Note: the PDK is modified. The flow below ran on ASAP7 with modified .lib files, in which the cells' delays, pin capacitances and power were randomly rescaled. The results are therefore not those of the original ASAP7. The other PDK files (.lef, .gds, wire RC) are unchanged.

$ cat src/rtl/redstone_pkg.sv
// Shared definitions for the comparator-based redstone strength link.
// Used by the frame transmitter and, later, by the matching receiver.
package redstone_pkg;

    typedef logic [3:0] redstone_t;

    localparam redstone_t SS_IDLE         = 4'd0;
    localparam redstone_t SS_START        = 4'd15;
    localparam redstone_t SS_DIGIT_OFFSET = 4'd1;

    typedef enum logic [1:0] {
        IDLE  = 2'd0,
        START = 2'd1,
        DIGIT = 2'd2,
        CHECK = 2'd3
    } tx_state_t;

    // Octal digit 0..7 maps to strength 1..8 so a digit never reads as a gap.
    function automatic redstone_t digit_level(input logic [2:0] digit);
        return redstone_t'({1'b0, digit}) + SS_DIGIT_OFFSET;
    endfunction

endpackage

$ cat src/rtl/ss_symbol_timer.sv
// Per-symbol tick timer: HOLD ticks of level followed by GAP ticks of zero.
// Down-counts from HOLD+GAP-1 to 0; terminal count marks the last gap tick.
module ss_symbol_timer #(
    parameter int HOLD = 2,
    parameter int GAP  = 1
) (
    input  logic clk,
    input  logic reset,
    input  logic clear,
    input  logic enable,
    output logic phase_hold,
    output logic sym_end
);

    localparam int LEN = HOLD + GAP;
    localparam int CW  = (LEN > 2) ? $clog2(LEN) : 1;
    localparam logic [CW-1:0] LAST  = CW'(LEN - 1);
    localparam logic [CW-1:0] GAP_C = CW'(GAP);

    logic [CW-1:0] cnt_q;
    logic [CW-1:0] cnt_d;

    always_comb begin
        cnt_d = cnt_q - 1'b1;
        if (clear || !enable || (cnt_q == '0)) begin
            cnt_d = LAST;
        end
    end

    // phase_hold describes the tick about to start, so the owner can register
    // its line level in the same edge the count advances.
    assign phase_hold = (cnt_d >= GAP_C);
    assign sym_end    = enable && (cnt_q == '0);

    always_ff @(posedge clk) begin
        if (reset) begin
            cnt_q <= LAST;
        end else begin
            cnt_q <= cnt_d;
        end
    end

endmodule

$ cat src/rtl/ss_frame_tx.sv
// Signal-strength frame transmitter: start mark, octal digits MSB first,
// then a mod-8 checksum level, each held HOLD ticks and followed by GAP zeros.
//
// state | meaning
// IDLE  | line at 0, in_ready high, waiting for a word
// START | driving the start mark (15)
// DIGIT | driving octal digit digit_q of the latched word (1..8)
// CHECK | driving the checksum level, then pulse done
module ss_frame_tx
    import redstone_pkg::*;
#(
    parameter int WIDTH = 12,
    parameter int HOLD  = 2,
    parameter int GAP   = 1
) (
    input  logic             clk,
    input  logic             reset,
    input  logic [WIDTH-1:0] in_data,
    input  logic             in_valid,
    output logic             in_ready,
    output logic [3:0]       ss_out,
    output logic             busy,
    output logic             done
);

    localparam int DIGITS = WIDTH / 3;
    localparam int DW     = (DIGITS > 1) ? $clog2(DIGITS) : 1;
    localparam logic [DW-1:0] LAST_DIGIT = DW'(DIGITS - 1);

    tx_state_t        state_q, state_d;
    logic [DW-1:0]    digit_q, digit_d;
    logic [WIDTH-1:0] data_q, data_d;
    redstone_t        ss_out_q, ss_out_d;
    logic             in_ready_q, in_ready_d;
    logic             done_q, done_d;

    logic       accept;
    logic       phase_hold;
    logic       sym_end;
    logic [2:0] checksum;
    logic [2:0] sel_digit;
    redstone_t  level_d;

    assign accept = in_valid && in_ready_q;

    ss_symbol_timer #(
        .HOLD (HOLD),
        .GAP  (GAP)
    ) u_timer (
        .clk        (clk),
        .reset      (reset),
        .clear      (accept),
        .enable     (state_q != IDLE),
        .phase_hold (phase_hold),
        .sym_end    (sym_end)
    );

    always_comb begin
        checksum = '0;
        for (int i = 0; i < DIGITS; i++) begin
            checksum = checksum + data_q[3*i +: 3];
        end
    end

    always_comb begin
        state_d = state_q;
        digit_d = digit_q;
        data_d  = data_q;
        done_d  = 1'b0;
        case (state_q)
            IDLE: begin
                if (accept) begin
                    state_d = START;
                    data_d  = in_data;
                    digit_d = '0;
                end
            end
            START: begin
                if (sym_end) begin
                    state_d = DIGIT;
                    digit_d = '0;
                end
            end
            DIGIT: begin
                if (sym_end) begin
                    if (digit_q == LAST_DIGIT) begin
                        state_d = CHECK;
                    end else begin
                        digit_d = digit_q + 1'b1;
                    end
                end
            end
            CHECK: begin
                if (sym_end) begin
                    state_d = IDLE;
                    done_d  = 1'b1;
                end
            end
            default: state_d = IDLE;
        endcase
    end

    // Digit 0 is the most significant octal digit of the word.
    always_comb begin
        sel_digit = '0;
        for (int i = 0; i < DIGITS; i++) begin
            if (digit_d == DW'(i)) begin
                sel_digit = data_q[WIDTH-1-3*i -: 3];
            end
        end
    end

    always_comb begin
        case (state_d)
            START:   level_d = SS_START;
            DIGIT:   level_d = digit_level(sel_digit);
            CHECK:   level_d = digit_level(checksum);
            default: level_d = SS_IDLE;
        endcase
        ss_out_d   = ((state_d != IDLE) && phase_hold) ? level_d : SS_IDLE;
        in_ready_d = (state_d == IDLE);
    end

    always_ff @(posedge clk) begin
        if (reset) begin
            state_q    <= IDLE;
            digit_q    <= '0;
            data_q     <= '0;
            ss_out_q   <= SS_IDLE;
            in_ready_q <= 1'b1;
            done_q     <= 1'b0;
        end else begin
            state_q    <= state_d;
            digit_q    <= digit_d;
            data_q     <= data_d;
            ss_out_q   <= ss_out_d;
            in_ready_q <= in_ready_d;
            done_q     <= done_d;
        end
    end

    assign in_ready = in_ready_q;
    assign busy     = ~in_ready_q;
    assign ss_out   = ss_out_q;
    assign done     = done_q;

endmodule
$ cat config.mk
export PLATFORM = asap7
export DESIGN_NAME = ss_frame_tx
export DESIGN_NICKNAME = d
export VERILOG_FILES = /design/src/rtl/redstone_pkg.sv /design/src/rtl/ss_symbol_timer.sv /design/src/rtl/ss_frame_tx.sv
export SDC_FILE = /design/constraint.sdc
export NUM_CORES = 1
export LEC_CHECK = 0
export ABC_CLOCK_PERIOD_IN_PS = 1050
export BC_NLDM_LIB_FILES = /design/modified/asap7sc7p5t_AO_RVT_FF_nldm_211120.lib /design/modified/asap7sc7p5t_INVBUF_RVT_FF_nldm_220122.lib /design/modified/asap7sc7p5t_OA_RVT_FF_nldm_211120.lib /design/modified/asap7sc7p5t_SIMPLE_RVT_FF_nldm_211120.lib /design/modified/asap7sc7p5t_SEQ_RVT_FF_nldm_220123.lib
export CAP_MARGIN = 20
export CELL_PAD_IN_SITES_DETAIL_PLACEMENT = 1
export CELL_PAD_IN_SITES_GLOBAL_PLACEMENT = 1
export CORE_AREA = 0.8 0.8 8.6 8.8
export CORNER = BC
export DETAILED_ROUTE_END_ITERATION = 12
export DIE_AREA = 0 0 9.4 9.6
export DONT_BUFFER_PORTS = 1
export PLACE_DENSITY = 0.65
export SLEW_MARGIN = 15
export SYNTH_ARGS = -nofsm -noshare
export SYNTH_HDL_FRONTEND = slang
export SYNTH_SLANG_ARGS = --single-unit
$ cat constraint.sdc
# times in ps, capacitances in fF
create_clock -name clk -period 1050 [get_ports clk]
set_input_delay 0 -clock clk [delete_from_list [all_inputs] [get_ports clk]]
set_output_delay 0 -clock clk [all_outputs]
set_load 2 [all_outputs]
$ cat asap7_excerpts/config.mk
# From asap7/config.mk (excerpt)
# The design's config.mk overrides what is set with ?=.
export DONT_USE_CELLS          = *x1p*_ASAP7* *xp*_ASAP7*
export DONT_USE_CELLS          += SDF* ICG*
export MIN_ROUTING_LAYER       ?= M2
export MIN_CLK_ROUTING_LAYER   ?= M4
export MAX_ROUTING_LAYER       ?= M7
$ cat asap7_excerpts/tech.lef
# From asap7/lef/asap7_tech_1x_201209.lef (excerpt)
LAYER M1
  TYPE ROUTING ;
  DIRECTION VERTICAL ;
  PITCH 0.036 ;
  WIDTH 0.018 ;
END M1
LAYER M2
  TYPE ROUTING ;
  DIRECTION HORIZONTAL ;
  WIDTH 0.018 ;
  PITCH 0.045 0.036 ;
END M2
LAYER M3
  TYPE ROUTING ;
  DIRECTION VERTICAL ;
  PITCH 0.036 ;
  WIDTH 0.018 ;
END M3
LAYER M4
  TYPE ROUTING ;
  DIRECTION HORIZONTAL ;
  PITCH 0.048 ;
  WIDTH 0.024 ;
END M4
LAYER M5
  TYPE ROUTING ;
  DIRECTION VERTICAL ;
  PITCH 0.048 ;
  WIDTH 0.024 ;
END M5
LAYER M6
  TYPE ROUTING ;
  DIRECTION HORIZONTAL ;
  PITCH 0.064 ;
  WIDTH 0.032 ;
END M6
LAYER M7
  TYPE ROUTING ;
  DIRECTION VERTICAL ;
  PITCH 0.064 ;
  WIDTH 0.032 ;
  TYPE ROUTING ;
  DIRECTION VERTICAL ;
END M7
# From asap7/lef/asap7sc7p5t_28_R_1x_220121a.lef (excerpt)
SITE asap7sc7p5t
  CLASS CORE ;
  SIZE 0.054 BY 0.270 ;
END asap7sc7p5t
$ cat asap7_excerpts/setRC.tcl
# From asap7/setRC.tcl (excerpt)
# kohm/um and fF/um, for estimates until the routed wires are extracted.
set_layer_rc -layer M2 -resistance 4.62311E-02 -capacitance 1.84542E-01
set_layer_rc -layer M3 -resistance 3.63251E-02 -capacitance 1.53955E-01
set_layer_rc -layer M4 -resistance 2.03083E-02 -capacitance 1.89434E-01
set_layer_rc -layer M5 -resistance 1.93005E-02 -capacitance 1.71593E-01
set_layer_rc -layer M6 -resistance 1.18619E-02 -capacitance 1.76146E-01
set_layer_rc -layer M7 -resistance 1.25311E-02 -capacitance 1.47030E-01
set_wire_rc -signal -resistance 3.23151E-02 -capacitance 1.73323E-01
set_wire_rc -clock -resistance 5.13971E-02 -capacitance 1.44549E-01
$ cat asap7_excerpts/modified/cells.lib
/* modified .lib (not the original values) */
/* Excerpt of the modified library that the flow read. It holds, for a selection of cell families,
   the type with the most instances after synthesis of the first run. Some cells of the worst setup
   path after layout of the first run are included. Delay tables are given for some arcs of that
   path, cut to the rows and columns near its slews and loads. Of an arc's conditions, only those
   that set its delay on the path are kept. The other tables are samples, cut to their first index
   points. Units and nominal conditions, the same in each file, are given once. Other cells,
   attributes and tables are omitted. */
/* /design/modified/asap7sc7p5t_AO_RVT_FF_nldm_211120.lib (modified) */
library (asap7sc7p5t_AO_RVT_FF_nldm_211120) {
  delay_model : table_lookup;
  capacitive_load_unit (1,ff);
  leakage_power_unit : "1pW";
  time_unit : "1ps";
  voltage_unit : "1V";
  nom_voltage : 0.77;
  lu_table_template (delay_template_7x7_x1) {
    variable_1 : input_net_transition;
    variable_2 : total_output_net_capacitance;
  }
  cell (AO211x2_ASAP7_75t_R) {
    area : 0.23328;
    pin (Y) {
      direction : output;
      function : "(A1 * A2) + (B) + (C)";
      max_capacitance : 92.16;
      timing () {
        related_pin : "C";
        timing_sense : positive_unate;
        timing_type : combinational;
        when : "(A1 * !A2 * !B)";
        cell_rise (delay_template_7x7_x1) {
          index_1 ("5, 10, 20");
          index_2 ("1.44, 2.88, 5.76");
          values ( \
            "17.2028, 19.9411, 24.6353", \
            "18.7283, 21.4573, 26.1267", \
            "21.9315, 24.651, 29.3235" \
          );
        }
      }
    }
    pin (A1) {
      direction : input;
      capacitance : 0.909126;
      rise_capacitance : 0.894957;
      fall_capacitance : 0.909126;
    }
    pin (A2) {
      direction : input;
      capacitance : 0.861482;
      rise_capacitance : 0.853301;
      fall_capacitance : 0.861482;
    }
    pin (B) {
      direction : input;
      capacitance : 0.822443;
      rise_capacitance : 0.808506;
      fall_capacitance : 0.822443;
    }
    pin (C) {
      direction : input;
      capacitance : 0.859099;
      rise_capacitance : 0.859099;
      fall_capacitance : 0.857271;
    }
  }
  cell (AO21x1_ASAP7_75t_R) {
    area : 0.08748;
    leakage_power () {
      value : 69.7128;
    }
    pin (Y) {
      direction : output;
      function : "(A1 * A2) + (B)";
      max_capacitance : 46.08;
    }
    pin (A1) {
      direction : input;
      capacitance : 0.564207;
      rise_capacitance : 0.564207;
      fall_capacitance : 0.556553;
    }
    pin (A2) {
      direction : input;
      capacitance : 0.577097;
      rise_capacitance : 0.577097;
      fall_capacitance : 0.576941;
    }
    pin (B) {
      direction : input;
      capacitance : 0.577361;
      rise_capacitance : 0.570404;
      fall_capacitance : 0.577361;
    }
  }
}
/* /design/modified/asap7sc7p5t_INVBUF_RVT_FF_nldm_220122.lib (modified) */
library (asap7sc7p5t_INVBUF_RVT_FF_nldm_211120) {
  lu_table_template (delay_template_7x7_x1) {
    variable_1 : input_net_transition;
    variable_2 : total_output_net_capacitance;
  }
  cell (BUFx2_ASAP7_75t_R) {
    area : 0.0729;
    leakage_power () {
      value : 74.8016;
    }
    pin (Y) {
      direction : output;
      function : "A";
      max_capacitance : 92.16;
      timing () {
        related_pin : "A";
        timing_sense : positive_unate;
        timing_type : combinational;
        cell_rise (delay_template_7x7_x1) {
          index_1 ("5, 10");
          index_2 ("1.44, 2.88, 5.76");
          values ( \
            "16.6829, 19.6895, 25.021", \
            "18.6875, 21.6865, 27.0211" \
          );
        }
      }
    }
    pin (A) {
      direction : input;
      capacitance : 0.530879;
      rise_capacitance : 0.530879;
      fall_capacitance : 0.53057;
    }
  }
  cell (INVx1_ASAP7_75t_R) {
    area : 0.04374;
    leakage_power () {
      value : 28.3761;
    }
    pin (Y) {
      direction : output;
      function : "!A";
      max_capacitance : 46.08;
      timing () {
        related_pin : "A";
        timing_sense : negative_unate;
        timing_type : combinational;
        cell_rise (delay_template_7x7_x1) {
          index_1 ("5, 10, 20");
          index_2 ("0.72, 1.44");
          values ( \
            "6.07471, 8.38454", \
            "7.80342, 10.3514", \
            "10.2499, 13.6344" \
          );
        }
      }
    }
    pin (A) {
      direction : input;
      capacitance : 0.60167;
      rise_capacitance : 0.601637;
      fall_capacitance : 0.60167;
    }
  }
}
/* /design/modified/asap7sc7p5t_OA_RVT_FF_nldm_211120.lib (modified) */
library (asap7sc7p5t_OA_RVT_FF_nldm_211120) {
  lu_table_template (delay_template_7x7_x1) {
    variable_1 : input_net_transition;
    variable_2 : total_output_net_capacitance;
  }
  power_lut_template (power_template_7x7_x1) {
    variable_1 : input_transition_time;
    variable_2 : total_output_net_capacitance;
  }
  cell (OA211x2_ASAP7_75t_R) {
    area : 0.11664;
    leakage_power () {
      value : 78.0077;
    }
    pin (Y) {
      direction : output;
      function : "(A1 * B * C) + (A2 * B * C)";
      max_capacitance : 92.16;
      timing () {
        related_pin : "A1";
        timing_sense : positive_unate;
        timing_type : combinational;
        cell_rise (delay_template_7x7_x1) {
          index_1 ("20, 40");
          index_2 ("1.44, 2.88, 5.76");
          values ( \
            "48.67, 54.583, 64.4548", \
            "57.9629, 63.958, 73.9474" \
          );
        }
      }
      internal_power () {
        related_pin : "C";
        when : "(!A1 * A2 * B)";
        rise_power (power_template_7x7_x1) {
          index_1 ("5, 10");
          index_2 ("1.44, 2.88");
          values ( \
            "0.193497, 0.198555", \
            "0.191702, 0.19659" \
          );
        }
      }
    }
    pin (A1) {
      direction : input;
      capacitance : 0.524931;
      rise_capacitance : 0.52054;
      fall_capacitance : 0.524931;
    }
    pin (A2) {
      direction : input;
      capacitance : 0.553306;
      rise_capacitance : 0.552965;
      fall_capacitance : 0.553306;
    }
    pin (B) {
      direction : input;
      capacitance : 0.423906;
      rise_capacitance : 0.423906;
      fall_capacitance : 0.417382;
    }
    pin (C) {
      direction : input;
      capacitance : 0.433843;
      rise_capacitance : 0.433843;
      fall_capacitance : 0.425968;
    }
  }
  cell (OA31x2_ASAP7_75t_R) {
    area : 0.2187;
    pin (Y) {
      direction : output;
      function : "(A1 * B1) + (A2 * B1) + (A3 * B1)";
      max_capacitance : 92.16;
      timing () {
        related_pin : "A3";
        timing_sense : positive_unate;
        timing_type : combinational;
        cell_rise (delay_template_7x7_x1) {
          index_1 ("10, 20, 40, 80");
          index_2 ("1.44, 2.88, 5.76");
          values ( \
            "40.6536, 46.2502, 55.6606", \
            "46.4895, 52.0551, 61.4446", \
            "55.5331, 61.1971, 70.8722", \
            "67.9248, 73.8052, 83.4446" \
          );
        }
      }
    }
    pin (A1) {
      direction : input;
      capacitance : 0.947553;
      rise_capacitance : 0.929969;
      fall_capacitance : 0.947553;
    }
    pin (A2) {
      direction : input;
      capacitance : 0.951731;
      rise_capacitance : 0.936296;
      fall_capacitance : 0.951731;
    }
    pin (A3) {
      direction : input;
      capacitance : 1.12393;
      rise_capacitance : 1.12393;
      fall_capacitance : 1.12239;
    }
    pin (B1) {
      direction : input;
      capacitance : 0.539479;
      rise_capacitance : 0.539479;
      fall_capacitance : 0.532181;
    }
  }
}
/* /design/modified/asap7sc7p5t_SIMPLE_RVT_FF_nldm_211120.lib (modified) */
library (asap7sc7p5t_SIMPLE_RVT_FF_nldm_250407) {
  lu_table_template (delay_template_7x7) {
    variable_1 : input_net_transition;
    variable_2 : total_output_net_capacitance;
  }
  power_lut_template (power_template_7x7) {
    variable_1 : input_transition_time;
    variable_2 : total_output_net_capacitance;
  }
  cell (AND2x2_ASAP7_75t_R) {
    area : 0.08748;
    cell_leakage_power : 99.6146;
    leakage_power () {
      value : 99.6146;
    }
    pin (Y) {
      direction : output;
      function : "(A * B)";
      max_capacitance : 92.16;
    }
    pin (A) {
      direction : input;
      capacitance : 0.480698;
      rise_capacitance : 0.480698;
      fall_capacitance : 0.471101;
    }
    pin (B) {
      direction : input;
      capacitance : 0.490459;
      rise_capacitance : 0.489718;
      fall_capacitance : 0.490459;
    }
  }
  cell (AND3x2_ASAP7_75t_R) {
    area : 0.10206;
    pin (Y) {
      direction : output;
      function : "(A * B * C)";
      max_capacitance : 92.16;
      timing () {
        related_pin : "A";
        timing_sense : positive_unate;
        timing_type : combinational;
        cell_rise (delay_template_7x7) {
          index_1 ("80, 160, 320");
          index_2 ("2.88, 5.76, 11.52");
          values ( \
            "69.5794, 78.694, 94.6251", \
            "85.6506, 94.9995, 110.921", \
            "107.865, 117.831, 134.198" \
          );
        }
      }
    }
    pin (A) {
      direction : input;
      capacitance : 0.556007;
      rise_capacitance : 0.555275;
      fall_capacitance : 0.556007;
    }
    pin (B) {
      direction : input;
      capacitance : 0.520485;
      rise_capacitance : 0.520485;
      fall_capacitance : 0.511147;
    }
    pin (C) {
      direction : input;
      capacitance : 0.54869;
      rise_capacitance : 0.54869;
      fall_capacitance : 0.538625;
    }
  }
  cell (FAx1_ASAP7_75t_R) {
    area : 0.20412;
    cell_leakage_power : 94.5295;
    leakage_power () {
      value : 94.5295;
    }
    pin (CON) {
      direction : output;
      function : "(!A * !B) + (!A * !CI) + (!B * !CI)";
      max_capacitance : 46.08;
      timing () {
        related_pin : "A";
        timing_sense : negative_unate;
        timing_type : combinational;
        cell_rise (delay_template_7x7) {
          index_1 ("5, 10, 20");
          index_2 ("0.72, 1.44, 2.88");
          values ( \
            "16.8553, 21.3912, 30.3632", \
            "18.4805, 23.0316, 32.0303", \
            "21.4534, 26.0042, 35.0256" \
          );
        }
      }
    }
    pin (SN) {
      direction : output;
      function : "(A * B * !CI) + (A * !B * CI) + (!A * B * CI) + (!A * !B * !CI)";
      max_capacitance : 46.08;
    }
    pin (A) {
      direction : input;
      capacitance : 1.49159;
      rise_capacitance : 1.49159;
      fall_capacitance : 1.49022;
    }
    pin (B) {
      direction : input;
      capacitance : 1.63665;
      rise_capacitance : 1.63426;
      fall_capacitance : 1.63665;
    }
    pin (CI) {
      direction : input;
      capacitance : 1.20544;
      rise_capacitance : 1.2038;
      fall_capacitance : 1.20544;
    }
  }
  cell (NAND2x1_ASAP7_75t_R) {
    area : 0.08748;
    cell_leakage_power : 50.3857;
    leakage_power () {
      value : 50.3857;
    }
    pin (Y) {
      direction : output;
      function : "(!A) + (!B)";
      max_capacitance : 46.08;
      timing () {
        related_pin : "B";
        timing_sense : negative_unate;
        timing_type : combinational;
        cell_rise (delay_template_7x7) {
          index_1 ("40, 80, 160, 320");
          index_2 ("1.44, 2.88, 5.76");
          values ( \
            "20.8977, 28.0426, 39.2204", \
            "28.3751, 37.7416, 52.5377", \
            "39.4258, 51.8996, 71.3722", \
            "57.021, 73.2199, 99.0417" \
          );
        }
      }
      internal_power () {
        related_pin : "B";
        rise_power (power_template_7x7) {
          index_1 ("5, 10");
          index_2 ("0.72, 1.44, 2.88");
          values ( \
            "0.212373, 0.232193, 0.250327", \
            "0.193697, 0.210893, 0.230893" \
          );
        }
      }
    }
    pin (A) {
      direction : input;
      capacitance : 0.841604;
      rise_capacitance : 0.841604;
      fall_capacitance : 0.815342;
    }
    pin (B) {
      direction : input;
      capacitance : 0.842829;
      rise_capacitance : 0.841573;
      fall_capacitance : 0.842829;
    }
  }
  cell (NOR2x1_ASAP7_75t_R) {
    area : 0.08748;
    cell_leakage_power : 48.1665;
    leakage_power () {
      value : 48.1665;
    }
    pin (Y) {
      direction : output;
      function : "(!A * !B)";
      max_capacitance : 46.08;
      timing () {
        related_pin : "A";
        timing_sense : negative_unate;
        timing_type : combinational;
        cell_rise (delay_template_7x7) {
          index_1 ("5, 10");
          index_2 ("0.72, 1.44, 2.88");
          values ( \
            "12.7678, 16.3226, 23.2753", \
            "15.0612, 18.7295, 25.7169" \
          );
        }
      }
    }
    pin (A) {
      direction : input;
      capacitance : 0.969602;
      rise_capacitance : 0.936948;
      fall_capacitance : 0.969602;
    }
    pin (B) {
      direction : input;
      capacitance : 0.982729;
      rise_capacitance : 0.982729;
      fall_capacitance : 0.980985;
    }
  }
  cell (OR2x2_ASAP7_75t_R) {
    area : 0.08748;
    cell_leakage_power : 135.635;
    leakage_power () {
      value : 135.635;
    }
    pin (Y) {
      direction : output;
      function : "(A) + (B)";
      max_capacitance : 92.16;
    }
    pin (A) {
      direction : input;
      capacitance : 0.539672;
      rise_capacitance : 0.52782;
      fall_capacitance : 0.539672;
    }
    pin (B) {
      direction : input;
      capacitance : 0.537719;
      rise_capacitance : 0.537719;
      fall_capacitance : 0.537183;
    }
  }
  cell (OR3x2_ASAP7_75t_R) {
    area : 0.10206;
    pin (Y) {
      direction : output;
      function : "(A) + (B) + (C)";
      max_capacitance : 92.16;
      timing () {
        related_pin : "C";
        timing_sense : positive_unate;
        timing_type : combinational;
        cell_rise (delay_template_7x7) {
          index_1 ("40, 80, 160");
          index_2 ("11.52, 23.04");
          values ( \
            "43.7391, 63.0261", \
            "49.8198, 69.1367", \
            "57.2828, 76.4853" \
          );
        }
      }
    }
    pin (A) {
      direction : input;
      capacitance : 0.615297;
      rise_capacitance : 0.615297;
      fall_capacitance : 0.614324;
    }
    pin (B) {
      direction : input;
      capacitance : 0.576346;
      rise_capacitance : 0.565214;
      fall_capacitance : 0.576346;
    }
    pin (C) {
      direction : input;
      capacitance : 0.604804;
      rise_capacitance : 0.592546;
      fall_capacitance : 0.604804;
    }
  }
  cell (XNOR2x2_ASAP7_75t_R) {
    area : 0.16038;
    cell_leakage_power : 95.7063;
    leakage_power () {
      value : 95.7063;
    }
    pin (Y) {
      direction : output;
      function : "(A * B) + (!A * !B)";
      max_capacitance : 92.16;
      timing () {
        related_pin : "A";
        timing_sense : non_unate;
        timing_type : combinational;
        cell_rise (delay_template_7x7) {
          index_1 ("5, 10");
          index_2 ("1.44, 2.88");
          values ( \
            "42.3, 46.9255", \
            "44.657, 49.2935" \
          );
        }
      }
    }
    pin (A) {
      direction : input;
      capacitance : 1.08224;
      rise_capacitance : 1.07583;
      fall_capacitance : 1.08224;
    }
    pin (B) {
      direction : input;
      capacitance : 1.01434;
      rise_capacitance : 1.01434;
      fall_capacitance : 0.918217;
    }
  }
}
/* /design/modified/asap7sc7p5t_SEQ_RVT_FF_nldm_220123.lib (modified) */
library (asap7sc7p5t_SEQ_RVT_FF_nldm_220123) {
  lu_table_template (delay_template_7x7) {
    variable_1 : input_net_transition;
    variable_2 : total_output_net_capacitance;
  }
  power_lut_template (passive_power_template_7x1) {
    variable_1 : input_transition_time;
  }
  cell (DFFHQNx1_ASAP7_75t_R) {
    area : 0.2916;
    leakage_power () {
      value : 88.9118;
    }
    pin (QN) {
      direction : output;
      function : "IQN";
      max_capacitance : 46.08;
      timing () {
        related_pin : "CLK";
        timing_sense : non_unate;
        timing_type : rising_edge;
        cell_fall (delay_template_7x7) {
          index_1 ("10, 20, 40");
          index_2 ("5.76, 11.52, 23.04");
          values ( \
            "80.0092, 102.744, 144.746", \
            "84.1869, 106.968, 148.925", \
            "90.2232, 112.989, 154.966" \
          );
        }
      }
    }
    pin (CLK) {
      direction : input;
      capacitance : 0.490689;
      rise_capacitance : 0.486402;
      fall_capacitance : 0.490689;
      internal_power () {
        when : "(!D * !QN)";
        fall_power (passive_power_template_7x1) {
          index_1 ("5, 10, 20");
          values ( \
            "0.781034, 0.774729, 0.769118" \
          );
        }
      }
    }
    pin (D) {
      direction : input;
      capacitance : 0.584069;
      rise_capacitance : 0.584069;
      fall_capacitance : 0.582101;
    }
    ff (IQN,IQNN) {
      clocked_on : "CLK";
      next_state : "!D";
    }
  }
}
Results with the modified .lib:
### Use of the excerpt's cells after synthesis of the first run

Cells by type
* DFFHQNx1: count 24, area of all instances 6.998 sq um
* INVx1: count 20, area of all instances 0.875 sq um
* OA211x2: count 15, area of all instances 1.750 sq um
* NAND2x1: count 14, area of all instances 1.225 sq um
* AO21x1: count 13, area of all instances 1.137 sq um
* AND2x2: count 12, area of all instances 1.050 sq um
* OR2x2: count 8, area of all instances 0.700 sq um
* BUFx2: count 6, area of all instances 0.437 sq um
* OA31x2: count 4, area of all instances 0.875 sq um
* FAx1: count 3, area of all instances 0.612 sq um
* XNOR2x2: count 3, area of all instances 0.481 sq um
* NOR2x1: count 3, area of all instances 0.262 sq um
* AO211x2: count 1, area of all instances 0.233 sq um
* AND3x2: count 1, area of all instances 0.102 sq um
* OR3x2: count 1, area of all instances 0.102 sq um
* other types (22): count 57, area of all instances 6.459 sq um
* total: count 185, area of all instances 23.299 sq um

### Worst setup path after layout of the first run, arc by arc

With extracted wires. A load is pins plus wire; the timer also models wire resistance, so a delay can differ from the table's value at that load.

* path kind: register -> register
* clock arrival at the launching flip-flop: 47.4 ps

Arc by arc
* DFFHQNx1: timing arc CLK -> QN, transitions rise -> fall, input wire delay 0.0 ps, slew at the input 39.8 ps, fanout 10, output load 9.40 fF, cell delay 103.8 ps
* NAND2x1: timing arc B -> Y, transitions fall -> rise, input wire delay 1.0 ps, slew at the input 90.0 ps, fanout 3, output load 2.61 fF, cell delay 37.6 ps
* OR3x2: timing arc C -> Y, transitions rise -> rise, input wire delay 0.2 ps, slew at the input 44.1 ps, fanout 25, output load 19.47 fF, cell delay 52.1 ps
* AND3x2: timing arc A -> Y, transitions rise -> rise, input wire delay 5.8 ps, slew at the input 86.0 ps, fanout 3, output load 3.58 fF, cell delay 72.9 ps
* OA31x2: timing arc A3 -> Y, transitions rise -> rise, input wire delay 0.2 ps, slew at the input 34.0 ps, fanout 1, output load 0.57 fF, cell delay 49.4 ps
* AO221x1: timing arc B2 -> Y, transitions rise -> rise, input wire delay 0.0 ps, slew at the input 17.5 ps, fanout 4, output load 3.52 fF, cell delay 29.8 ps
* OA211x2: timing arc A1 -> Y, transitions rise -> rise, input wire delay 0.4 ps, slew at the input 28.9 ps, fanout 1, output load 0.94 fF, cell delay 50.7 ps
* AO211x2: timing arc C -> Y, transitions rise -> rise, input wire delay 0.1 ps, slew at the input 18.2 ps, fanout 1, output load 0.65 fF, cell delay 19.9 ps

* arrival time: 471.5 ps
* required time: 1087.3 ps
* slack: 615.8 ps

Results with the modified .lib:
==> results.sh, run 1 <==
export IMPL_outcome="complete, no violations"
export IMPL_setup_viol=0
export IMPL_power_report_internal_total_w=0.00006425
export IMPL_fin_ws_ps=615.9
export IMPL_crit_buf_inv=0
export IMPL_antenna_cells_inserted=0
export IMPL_final_cell_mix="26 x BUFx2_ASAP7_75t_R, 24 x DFFHQNx1_ASAP7_75t_R, 20 x INVx1_ASAP7_75t_R, 15 x OA211x2_ASAP7_75t_R, 14 x NAND2x1_ASAP7_75t_R"
export IMPL_row_count=29
export IMPL_synth_fp_nets=203
export IMPL_sequential_cell_area_sq_um=6.998
export IMPL_io_buffer_count=0
export IMPL_grt_overflow_total=0
export IMPL_leakage_power_total_nw=13.39
export IMPL_drt_initial_drc_count=48
export IMPL_wire_per_inst_um=1.747
export IMPL_postSynthRegisterBits=24
export IMPL_clock_skew_final_ps=4.046
export IMPL_cts_path_max_buffers=2
export IMPL_antenna_left=0
export IMPL_first_pass_grt_wire_length_um=759
export IMPL_cp_slowest_cell="DFFHQNx1_ASAP7_75t_R"
export IMPL_synth_area_sq_um=23.30
export IMPL_post_cts_resized=0
export IMPL_clock_tree_htree_level_count=1
export IMPL_rsz_0062_raised_after_global_routing="false"
export IMPL_route_m4_wl_um=25
export IMPL_cp_slowest_stage_delay_ps=104
export IMPL_via_count=1682
export IMPL_finalNetCount=222
export IMPL_setup_tns_ps=0
export IMPL_pre_cts_ws_ps=614.7
export IMPL_netSwitchingFraction_pct=31.02
export IMPL_numCtsBuffers=3
export IMPL_worst_setup_path_type="register to register"
export IMPL_cp_required_ps=1087
export IMPL_vdd_ir_drop_max_mv=0.6680
export IMPL_timing_fmax_mhz=2303
export IMPL_full_die_area_sq_um=90.24
export IMPL_drt_m2_wl_um=183
export IMPL_route_m3_wl_um=236
export IMPL_finalWorstPathRequiredPeriod_ps=434.2
export IMPL_drt_pass1_iter_count=2
export IMPL_synthesis_instances=185
export IMPL_die_h_um=9.600
export IMPL_core_sq_um=60.89
export IMPL_finalCritPeriodShare_pct=41.35
export IMPL_grt_max_degree=26
export IMPL_fillerInstances=402
export IMPL_multiInputGateArea_sq_um=14.42
export IMPL_insertion_delay_ps=49
export IMPL_max_slew_worst_pin_slew_ps=111.7
export IMPL_sequence_of_cells_on_the_critical_path="NAND2x1 -> OR3x2 -> AND3x2 -> OA31x2 -> AO221x1 -> OA211x2 -> AO211x2"
export IMPL_cp_max_fo=25
export IMPL_detail_route_wirelength_um=456
export IMPL_dp_hpwl_um=344.3
export IMPL_critical_path_cell_count=7
export IMPL_avg_vias_per_cell=6.444
export IMPL_cp_end_kind="register"
export IMPL_globalRouteTotalUtil_pct=6.598
export IMPL_drive_above_1_share_pct=43.35
export IMPL_pwr_share_comb_pct=32.9
export IMPL_slew_limit_headroom_pct=65.08
export IMPL_worstPathArrival_ps=471
export IMPL_drt_drc_violations_left=0
export IMPL_synth_area_per_cell_sq_um=0.1259
export IMPL_chipWidth_um=9.400
export IMPL_crit_path_start_kind="register"
export IMPL_switchingPower_w=0.00002890
export IMPL_tritoncts="done"
export IMPL_layout_cells_most_common="BUFx2_ASAP7_75t_R"
export IMPL_io_pin_count=22
export IMPL_r2r_worst_path_cells=7
export IMPL_clkPwrFrac_pct=17.9
export IMPL_initial_core_utilization_pct=38.27
export IMPL_flow_area_growth_from_synthesis_pct=12.14
export IMPL_clock_tree_root_cell="BUFx2_ASAP7_75t_R"
export IMPL_finalHoldViolations=0
export IMPL_place_gp_congestion=0.5362
export IMPL_grt_pass1_vias=1694
export IMPL_synth_yosys_seq_area_share_pct=30.04
export IMPL_cp_top_family="simple AND/OR/NAND/NOR gates"
export IMPL_clkSlewWorstSetupHoldPaths_ps=40
export IMPL_ys_types=37
export IMPL_yosysWarningCount=1
export IMPL_post_layout_power_w=0.00009317
export IMPL_hold_class="input port to register"
export IMPL_final_max_slew_violation_count=0
export IMPL_max_cap_viol_count=0
export IMPL_worstHoldPathCells=5
export IMPL_cellPowerDensity_nw_per_um2=3566
export IMPL_seq_power_share_pct=49.1
export IMPL_clock_sink_count=24
==> routing by layer <==
metal,track usage [%],vias to the layer above,share of wire [%]
M1,-,673,-
M2,14.80,923,40
M3,14.40,70,52
M4,1.279,16,5.5
M5,1.211,0,2.6
M6,0,0,0
M7,0,-,0
==> Yosys cell counts <==
master | instances | area [sq um]
INVx1_ASAP7_75t_R | 20 | 0.8748
INVx3_ASAP7_75t_R | 1 | 0.07290
BUFx6f_ASAP7_75t_R | 3 | 0.4374
OA33x2_ASAP7_75t_R | 1 | 0.1458
NAND2x1_ASAP7_75t_R | 14 | 1.225
OAI22x1_ASAP7_75t_R | 1 | 0.1458
OA211x2_ASAP7_75t_R | 15 | 1.750
AOI21x1_ASAP7_75t_R | 7 | 0.8165
AND4x1_ASAP7_75t_R | 2 | 0.2041
AO32x1_ASAP7_75t_R | 2 | 0.2333
DFFHQNx1_ASAP7_75t_R | 24 | 6.998
AO221x1_ASAP7_75t_R | 1 | 0.1458
OR3x1_ASAP7_75t_R | 8 | 0.6998
INVx2_ASAP7_75t_R | 1 | 0.05832
AND3x2_ASAP7_75t_R | 1 | 0.1021
BUFx2_ASAP7_75t_R | 6 | 0.4374
AO21x1_ASAP7_75t_R | 13 | 1.137
XNOR2x1_ASAP7_75t_R | 1 | 0.1750
OR4x2_ASAP7_75t_R | 1 | 0.1166
AND5x1_ASAP7_75t_R | 1 | 0.1166
AOI22x1_ASAP7_75t_R | 1 | 0.1458
XNOR2x2_ASAP7_75t_R | 3 | 0.4811
AND2x4_ASAP7_75t_R | 1 | 0.1458
AO211x2_ASAP7_75t_R | 1 | 0.2333
AND3x1_ASAP7_75t_R | 7 | 0.6124
XOR2x2_ASAP7_75t_R | 2 | 0.3208
OAI21x1_ASAP7_75t_R | 4 | 0.4666
OR4x1_ASAP7_75t_R | 3 | 0.3062
FAx1_ASAP7_75t_R | 3 | 0.6124
OA31x2_ASAP7_75t_R | 4 | 0.8748
AO31x2_ASAP7_75t_R | 1 | 0.2333
OR3x2_ASAP7_75t_R | 1 | 0.1021
OA21x2_ASAP7_75t_R | 7 | 0.7144
NOR2x1_ASAP7_75t_R | 3 | 0.2624
AND2x2_ASAP7_75t_R | 12 | 1.050
NAND2x2_ASAP7_75t_R | 1 | 0.1458
OR2x2_ASAP7_75t_R | 8 | 0.6998
==> cell families after synthesis <==
kind of cell / after synthesis / synth area share [%]
xor+xnor: 6 / 4.193
simple gates: 63 / 24.84
compound gates: 58 / 30.23
flops: 24 / 30.04
buf+inv: 31 / 8.073
fa+ha+maj: 3 / 2.628
==> state kept, by name, indices dropped and copies added, names as in the netlist <==
signal and count:
u_timer.cnt_q 2, in_ready 1, ss_out 4, done 1, state_q 2, digit_q 2
data_q 12
==> power groups by stage <==
stage / Clock [W] / Combinational [W] / Sequential, W
final: 0.0000167 / 0.0000307 / 0.0000458
after global routing: 0.0000180 / 0.0000323 / 0.0000461
after CTS: 0.0000170 / 0.0000307 / 0.0000458
after detailed placement: 0 / 0.0000281 / 0.0000471
after global placement: 0 / 0.0000279 / 0.0000471
after floorplan: 0 / 0.0000273 / 0.0000462
==> worst min-delay path: stages <==
cell and delay, ps:
BUFx2_ASAP7_75t_R 13, BUFx2_ASAP7_75t_R 17, BUFx2_ASAP7_75t_R 21, OR3x1_ASAP7_75t_R 15, INVx1_ASAP7_75t_R 6
==> worst paths after layout <==
| check | from | endpoint | slack [ps] |
|---|---|---|---|
| worst max-delay path | state_q[1] | ss_out[2] | 616 |
| worst min-delay path | reset | done | 1 |
| worst max register to register | state_q[1] | ss_out[2] | 616 |
| worst min register to register | u_timer.cnt_q[0] | u_timer.cnt_q[1] | 83 |
==> layout make-up <==
cell class	instances	area share (%)
Multi-Input combinational cell	130	55.19
Sequential cell	24	26.79
Tap cell	58	6.473
Timing Repair Buffer	23	6.417
Inverter	22	3.850
Clock buffer	4	1.283
==> what timing repair did <==
item,in CTS,in global routing
hold endpoints to repair,19,0
setup endpoints to repair,0,0
setup buffers,0,0
hold buffers,23,0
==> per-stage QoR <==
| stage | hold WS [ps] | area (sq um) | utilization (%) | instances |
|---|---|---|---|---|
| 6_report | 1.041 | 26.13 | 42.91 | 261 |
| 5_1_grt | 1.406 | 26.13 | 42.91 | 261 |
| 4_1_cts | 1.385 | 26.13 | 42.91 | 261 |
| 3_5_place_dp | -8.804 | 24.12 | 39.61 | 234 |
| 3_3_place_gp | -9.126 | 24.12 | 39.61 | 234 |
| 2_1_floorplan | -9.795 | 23.30 | - | 185 |
(Power assumes the default switching activity.)
==> run 2, diff against run 1 <==
ABC_AREA = 1   (was not set)
ABC_CLOCK_PERIOD_IN_PS = 370   (was 1050)
PLACE_DENSITY = 0.68   (was 0.65)
clock period = 370 ps   (was 1050 ps; I/O delays follow)
Results with the modified .lib:
==> results.sh, run 2 <==
export IMPL_outcome="complete, no violations"
export IMPL_io_buffer_count=0
export IMPL_synthTopCellsByArea="DFFHQNx1_ASAP7_75t_R 30%, AOI21x1_ASAP7_75t_R 12%, NAND3x1_ASAP7_75t_R 10%, OA21x2_ASAP7_75t_R 10%, NAND2x1_ASAP7_75t_R 9.7%"
export IMPL_worstHoldPathCells=3
export IMPL_worstPathArrival_ps=387
export IMPL_timing_fmax_mhz=2817
export IMPL_fillerInstances=425
export IMPL_finalNetCount=243
export IMPL_grt_pass1_vias=1556
export IMPL_synth_top_cell_area_share_pct=29.74
export IMPL_via_count=1558
export IMPL_drt_initial_drc_count=33
export IMPL_pwr_share_comb_pct=52.7
export IMPL_antenna_cells_inserted=0
export IMPL_number_of_standard_cells_in_the_final_layout_excluding_fillers=282
export IMPL_hold_class="input port to register"
export IMPL_cts_path_max_buffers=2
export IMPL_die_h_um=9.600
export IMPL_synth_area_per_cell_sq_um=0.1183
export IMPL_grt_max_degree=17
export IMPL_synth_yosys_seq_area_share_pct=29.74
export IMPL_synthesis_instances=199
export IMPL_postSynthRegisterBits=24
export IMPL_initial_core_utilization_pct=38.65
export IMPL_post_synthesis_async_set_or_reset_flop_share_pct=0
export IMPL_clkPwrFrac_pct=9.6
export IMPL_place_gp_congestion=0.4892
export IMPL_power_report_internal_total_w=0.0002795
export IMPL_setup_viol=0
export IMPL_clock_tree_htree_level_count=1
export IMPL_avg_vias_per_cell=5.525
export IMPL_crit_path_start_kind="register"
export IMPL_clock_sink_count=24
export IMPL_largest_register_ffs=12
export IMPL_synth_area_sq_um=23.53
export IMPL_sequence_of_cells_on_the_critical_path="FAx1 -> INVx1 -> FAx1 -> BUFx3 -> NAND3x1 -> NAND2x1 -> NAND3x1 -> AO31x2 -> AOI21x1 -> AOI21x1 -> AOI21x1 -> INVx1 -> NAND2x1 -> AOI21x1"
export IMPL_io_pin_count=22
export IMPL_cpMostUsedCell="AOI21x1_ASAP7_75t_R"
export IMPL_cellPowerDensity_nw_per_um2=17990
export IMPL_fin_ws_ps=15.01
export IMPL_grt_overflow_total=0
export IMPL_post_synth_top_count_cell="INVx1_ASAP7_75t_R"
export IMPL_full_die_area_sq_um=90.24
export IMPL_finalHoldViolations=0
export IMPL_finalCritPeriodShare_pct=95.94
export IMPL_multiInputGateArea_sq_um=13.38
export IMPL_drt_pass1_iter_count=2
export IMPL_regMostFlops="data_q"
export IMPL_final_max_slew_violation_count=0
export IMPL_worst_setup_path_type="register to register"
export IMPL_insertion_delay_ps=48
export IMPL_dp_hpwl_um=323.7
export IMPL_finalWorstPathRequiredPeriod_ps=355.0
export IMPL_cp_slowest_stage_delay_ps=75
export IMPL_seq_power_share_pct=37.7
export IMPL_ys_types=21
export IMPL_placed_cells=255
export IMPL_clkSlewWorstSetupHoldPaths_ps=39
export IMPL_leakage_power_total_nw=11.92
export IMPL_antenna_left=0
export IMPL_layout_cells_most_common="INVx1_ASAP7_75t_R"
export IMPL_timing_hold_ws_ps=3.624
export IMPL_synth_area_leader_cell="DFFHQNx1_ASAP7_75t_R"
export IMPL_switchingPower_w=0.0002062
export IMPL_row_count=29
export IMPL_r2r_slack_ps=15
export IMPL_cp_end_kind="register"
export IMPL_clock_tree_root_cell="BUFx2_ASAP7_75t_R"
export IMPL_first_pass_grt_wire_length_um=673
export IMPL_core_sq_um=60.89
export IMPL_numCtsBuffers=3
export IMPL_max_slew_worst_pin_slew_ps=80.39
export IMPL_utilization_pct=44.32
export IMPL_rsz_0062_raised_after_global_routing="true"
export IMPL_netSwitchingFraction_pct=42.45
export IMPL_dominantRegCellSynth="DFFHQNx1_ASAP7_75t_R"
export IMPL_sequential_cell_area_sq_um=6.998
export IMPL_synthTopCellsByCount="45 x INVx1_ASAP7_75t_R, 26 x NAND2x1_ASAP7_75t_R, 24 x AOI21x1_ASAP7_75t_R, 24 x DFFHQNx1_ASAP7_75t_R, 23 x OA21x2_ASAP7_75t_R"
export IMPL_tritoncts="done"
export IMPL_flow_area_growth_from_synthesis_pct=14.68
export IMPL_detail_route_wirelength_um=398
export IMPL_cp_required_ps=402
export IMPL_drt_drc_violations_left=0
export IMPL_cp_max_fo=3
export IMPL_wire_per_inst_um=1.411
export IMPL_slew_limit_headroom_pct=74.88
export IMPL_r2r_worst_path_cells=14
export IMPL_synth_fp_nets=217
export IMPL_final_cell_mix="43 x INVx1_ASAP7_75t_R, 26 x NAND2x1_ASAP7_75t_R, 25 x BUFx2_ASAP7_75t_R, 24 x AOI21x1_ASAP7_75t_R, 24 x DFFHQNx1_ASAP7_75t_R"
export IMPL_max_cap_viol_count=0
export IMPL_pre_cts_ws_ps=-11.33
export IMPL_vdd_ir_drop_max_mv=2.552
export IMPL_cp_slowest_cell="DFFHQNx1_ASAP7_75t_R"
export IMPL_drive_above_1_share_pct=31.70
export IMPL_yosysWarningCount=1
export IMPL_clock_skew_final_ps=4.005
export IMPL_chipWidth_um=9.400
export IMPL_globalRouteTotalUtil_pct=5.848
## run 2: final timing paths
check                                 from        end
worst max-delay path             data_q[1]  ss_out[2]
worst min-delay path            in_data[5]  data_q[5]
worst max register to register   data_q[1]  ss_out[2]
worst min register to register  state_q[1]       done
## run 2: metal layers
| metal | wire length (um) | share of wire, % | track usage (%) |
|---|---|---|---|
| M4 | 21 | 5.3 | 1.553 |
| M2 | 176 | 44 | 13.21 |
| M3 | 188 | 47 | 11.85 |
| M7 | 0 | 0 | 0 |
| M5 | 12 | 3.0 | 1.744 |
| M6 | 0 | 0 | 0 |
## run 2: power groups by stage
stage	clock network, W	logic (W)	registers (W)
4_1_cts	0.0000479	0.000258	0.000183
3_3_place_gp	0	0.000240	0.000188
3_5_place_dp	0	0.000242	0.000188
6_report	0.0000465	0.000256	0.000183
5_1_grt	0.0000496	0.000273	0.000185
2_1_floorplan	0	0.000224	0.000182
## run 2: layout make-up
cell class	count	area share, %
clock buffer	4	1.243
inverter	51	9.076
tap	58	6.267
sequential	24	25.93
multi-input combinational	117	49.59
timing repair buffer	28	7.888
## run 2: cells by family after synthesis
logic type	Yosys count	synth area share, %
simple gates	61	28.44
buf+inv	58	13.38
compound gates	53	25.84
fa+ha+maj	3	2.602
flops	24	29.74
## run 2: repair_timing
item / in CTS / in global routing
hold buffers: 22 / 0
endpoints found under the setup margin: 3 / 2
pin swaps: 1 / 3
gates resized for setup: 0 / 2
setup buffers: 1 / 0
hold endpoints to repair: 22 / 0
## run 2: worst max-delay path, delay by kind of cell, from the launching register on
kind                       cells  cell delay [ps]
adders and majority gates      2               85
DFF                            1               75
buffers and inverters          3               50
AOI/OAI and AO/OA              5               62
and+or+nand+nor                4               66
## run 2: metrics by stage
stage                     area, sq um  setup TNS [ps]   power, W
after CTS                       26.96               0  0.0004887
after global routing            26.99          -3.265  0.0005076
after global placement          24.93          -2.616  0.0004273
after detailed placement        24.93          -13.53  0.0004300
after floorplan                 23.53               0  0.0004055
final                           26.99               0  0.0004856
==> run 3, diff against run 2 <==
CORE_AREA = 0.8 0.8 8.2 8.4   (was 0.8 0.8 8.6 8.8)
DIE_AREA = 0 0 9 9.2   (was 0 0 9.4 9.6)
PLACE_DENSITY = 0.73   (was 0.68)
SYNTH_HIERARCHICAL = 1   (was not set)
SYNTH_MINIMUM_KEEP_SIZE = 0   (was not set)
Results with the modified .lib:
==> results.sh, run 3 <==
export IMPL_final_cell_mix="44 x BUFx2_ASAP7_75t_R, 39 x INVx1_ASAP7_75t_R, 32 x AOI21x1_ASAP7_75t_R, 23 x DFFHQNx1_ASAP7_75t_R, 20 x NAND2x1_ASAP7_75t_R"
export IMPL_synthTopCellsByCount="42 x INVx1_ASAP7_75t_R, 32 x AOI21x1_ASAP7_75t_R, 24 x DFFHQNx1_ASAP7_75t_R"
export IMPL_synth_area_sq_um=23.17
export IMPL_synthTopCellsByArea="DFFHQNx1_ASAP7_75t_R 30%, AOI21x1_ASAP7_75t_R 16%, NAND2x1_ASAP7_75t_R 8.3%, INVx1_ASAP7_75t_R 7.9%, AOI211x1_ASAP7_75t_R 6.8%"
export IMPL_cts_path_max_buffers=2
export IMPL_dpl_instance_area_sq_um=25.08
export IMPL_final_max_slew_violation_count=0
export IMPL_worstPathArrival_ps=390
export IMPL_finalHoldViolations=0
export IMPL_synth_area_per_cell_sq_um=0.1207
export IMPL_finalCritPeriodShare_pct=96.26
export IMPL_worst_hold_startpoint="in_valid"
export IMPL_initial_core_utilization_pct=41.73
export IMPL_hold_class="input port to register"
export IMPL_detail_route_wirelength_um=513
export IMPL_synth_fp_nets=210
export IMPL_final_cell_area_sq_um=28.85
export IMPL_post_layout_power_w=0.0002696
export IMPL_synthesis_instances=192
export IMPL_timing_critical_path_from="state_q[1]"
export IMPL_utilization_pct=51.97
export IMPL_worst_setup_path_type="register to register"
export IMPL_finalWorstPathRequiredPeriod_ps=356.1
export IMPL_chipWidth_um=9
export IMPL_clock_sink_count=24
export IMPL_ys_types=23
export IMPL_vdd_ir_drop_max_mv=1.843
export IMPL_largest_register_ffs=12
export IMPL_core_sq_um=55.52
export IMPL_finalNetCount=263
export IMPL_avg_vias_per_cell=5.780
export IMPL_drt_drc_violations_left=0
export IMPL_numCtsBuffers=3
export IMPL_yosysWarningCount=33
export IMPL_leakage_power_total_nw=13.34
export IMPL_layout_cells_most_common="BUFx2_ASAP7_75t_R"
export IMPL_clock_tree_htree_level_count=1
export IMPL_insertion_delay_ps=49
export IMPL_cp_end_kind="register"
export IMPL_cellPowerDensity_nw_per_um2=9343
export IMPL_timing_fmax_mhz=2808
export IMPL_place_gp_congestion=0.4968
export IMPL_clkSlewWorstSetupHoldPaths_ps=41
export IMPL_r2r_worst_path_cells=14
export IMPL_drt_pass1_iter_count=4
export IMPL_outcome="complete, no violations"
export IMPL_fillerInstances=417
export IMPL_flow_area_growth_from_synthesis_pct=24.54
export IMPL_dominantRegCellSynth="DFFHQNx1_ASAP7_75t_R"
export IMPL_regMostFlops="data_q"
export IMPL_globalRouteTotalUtil_pct=7.363
export IMPL_row_count=28
export IMPL_postSynthRegisterBits=24
export IMPL_via_count=1734
export IMPL_cpMostUsedCell="NAND2x2_ASAP7_75t_R"
export IMPL_cp_slowest_cell="DFFHQNx1_ASAP7_75t_R"
export IMPL_cp_required_ps=404
export IMPL_cp_slowest_stage_delay_ps=76
export IMPL_post_synth_top_count_cell="INVx1_ASAP7_75t_R"
export IMPL_synth_area_leader_cell="DFFHQNx1_ASAP7_75t_R"
export IMPL_grt_pass1_vias=1743
export IMPL_dp_hpwl_um=320.3
export IMPL_setup_viol=0
export IMPL_worstSetupEndpoint="ss_out[1]"
export IMPL_r2r_end="ss_out[1]"
export IMPL_synth_yosys_seq_area_share_pct=30.21
export IMPL_reg2reg_from="state_q[1]"
export IMPL_clock_skew_final_ps=3.977
export IMPL_die_h_um=9.200
export IMPL_tritoncts="done"
export IMPL_cp_max_fo=4
export IMPL_r2r_slack_ps=14
export IMPL_antenna_left=0
export IMPL_clock_tree_root_cell="BUFx2_ASAP7_75t_R"
export IMPL_synth_top_cell_area_share_pct=30.21
export IMPL_post_synthesis_async_set_or_reset_flop_share_pct=0
export IMPL_wire_per_inst_um=1.710
export IMPL_grt_max_degree=25
export IMPL_grt_overflow_total=0
export IMPL_drt_initial_drc_count=19
export IMPL_full_die_area_sq_um=82.80
export IMPL_sequence_of_cells_on_the_critical_path="NAND2x2 -> INVx1 -> OR3x1 -> INVx2 -> NOR2x1 -> AO21x1 -> NAND2x2 -> NAND2x2 -> NOR2x2 -> AOI211x1 -> AOI21x1 -> OR2x2 -> NAND2x1 -> AOI21x1"
export IMPL_antenna_cells_inserted=0
export IMPL_io_buffer_count=0
export IMPL_io_pin_count=22
export IMPL_crit_path_start_kind="register"
export IMPL_max_cap_viol_count=0
export IMPL_slew_limit_headroom_pct=72.67
export IMPL_first_pass_grt_wire_length_um=773
export IMPL_drive_above_1_share_pct=39.75
export IMPL_max_slew_worst_pin_slew_ps=87.46
[run 3: power by group]
| part | total, W | internal [W] | switching [W] |
|---|---|---|---|
| Sequential | 0.000127 | 0.000119 | 0.00000844 |
| Clock | 0.0000478 | 0.0000169 | 0.0000310 |
| Combinational | 0.0000944 | 0.0000422 | 0.0000522 |
[run 3: area by class of cell]
cell class / instances / area [sq um] / share of cell area [%]
multi-input combinational: 115 / 13.56 / 46.99
sequential: 24 / 7.013 / 24.31
timing repair buffer: 54 / 4.126 / 14.30
inverter: 47 / 2.187 / 7.580
tap: 56 / 1.633 / 5.659
clock buffer: 4 / 0.3353 / 1.162
[run 3: logic make-up after synthesis]
family,share of synthesized area (%)
compound gates,29.96
xor+xnor,0.6923
fa+ha+maj,2.643
buf+inv,11.77
flops,30.21
simple gates,24.73
[run 3: critical path, delay by kind of cell (launching register included)]
family / cells / cell delay (ps)
AO/OA/AOI/OAI: 4 / 78
buffers and inverters: 2 / 29
flip-flops: 1 / 76
AND/OR/NAND/NOR: 8 / 154
[run 3: through the flow]
| step | hold WS (ps) | TNS (ps) | worst slack (ps) | std cells |
|---|---|---|---|---|
| after floorplan | 2.901 | 0 | 0.08332 | 192 |
| after global placement | 0.3809 | 0 | 14.94 | 251 |
| after detailed placement | 0.5775 | 0 | 7.972 | 251 |
| after CTS | 3.465 | 0 | 2.653 | 296 |
| after global routing | 4.038 | -5.489 | -5.489 | 300 |
| final | 3.628 | 0 | 13.85 | 300 |
[run 3: layer usage]
metal | routed length (um) | global-route usage (%) | vias to the layer above | part of all wire [%]
M1 | - | - | 699 | -
M2 | 186 | 14.66 | 972 | 36
M3 | 291 | 16.92 | 54 | 57
M4 | 27 | 2.247 | 9 | 5.3
M5 | 7 | 1.368 | 0 | 1.4
M6 | 0 | 0 | 0 | 0
M7 | 0 | 0 | - | 0
[run 3: repair_timing]
item,in CTS,in global routing
setup buffers,0,4
endpoints found under the setup margin,0,2
gates resized for setup,0,4
hold buffers,41,0
hold endpoints to repair,24,0
[run 3: worst min-delay path by stage]
stage / to / slack (ps) / depth (start not counted)
finish: u_timer/cnt_q[1] / 4 / 6
global route: in_ready / 4 / 3
CTS: u_timer/cnt_q[1] / 3 / 6
detailed placement: digit_q[1] / 0.6 / 1
global placement: digit_q[1] / 0.4 / 1
floorplan: u_timer/cnt_q[1] / 3 / 2
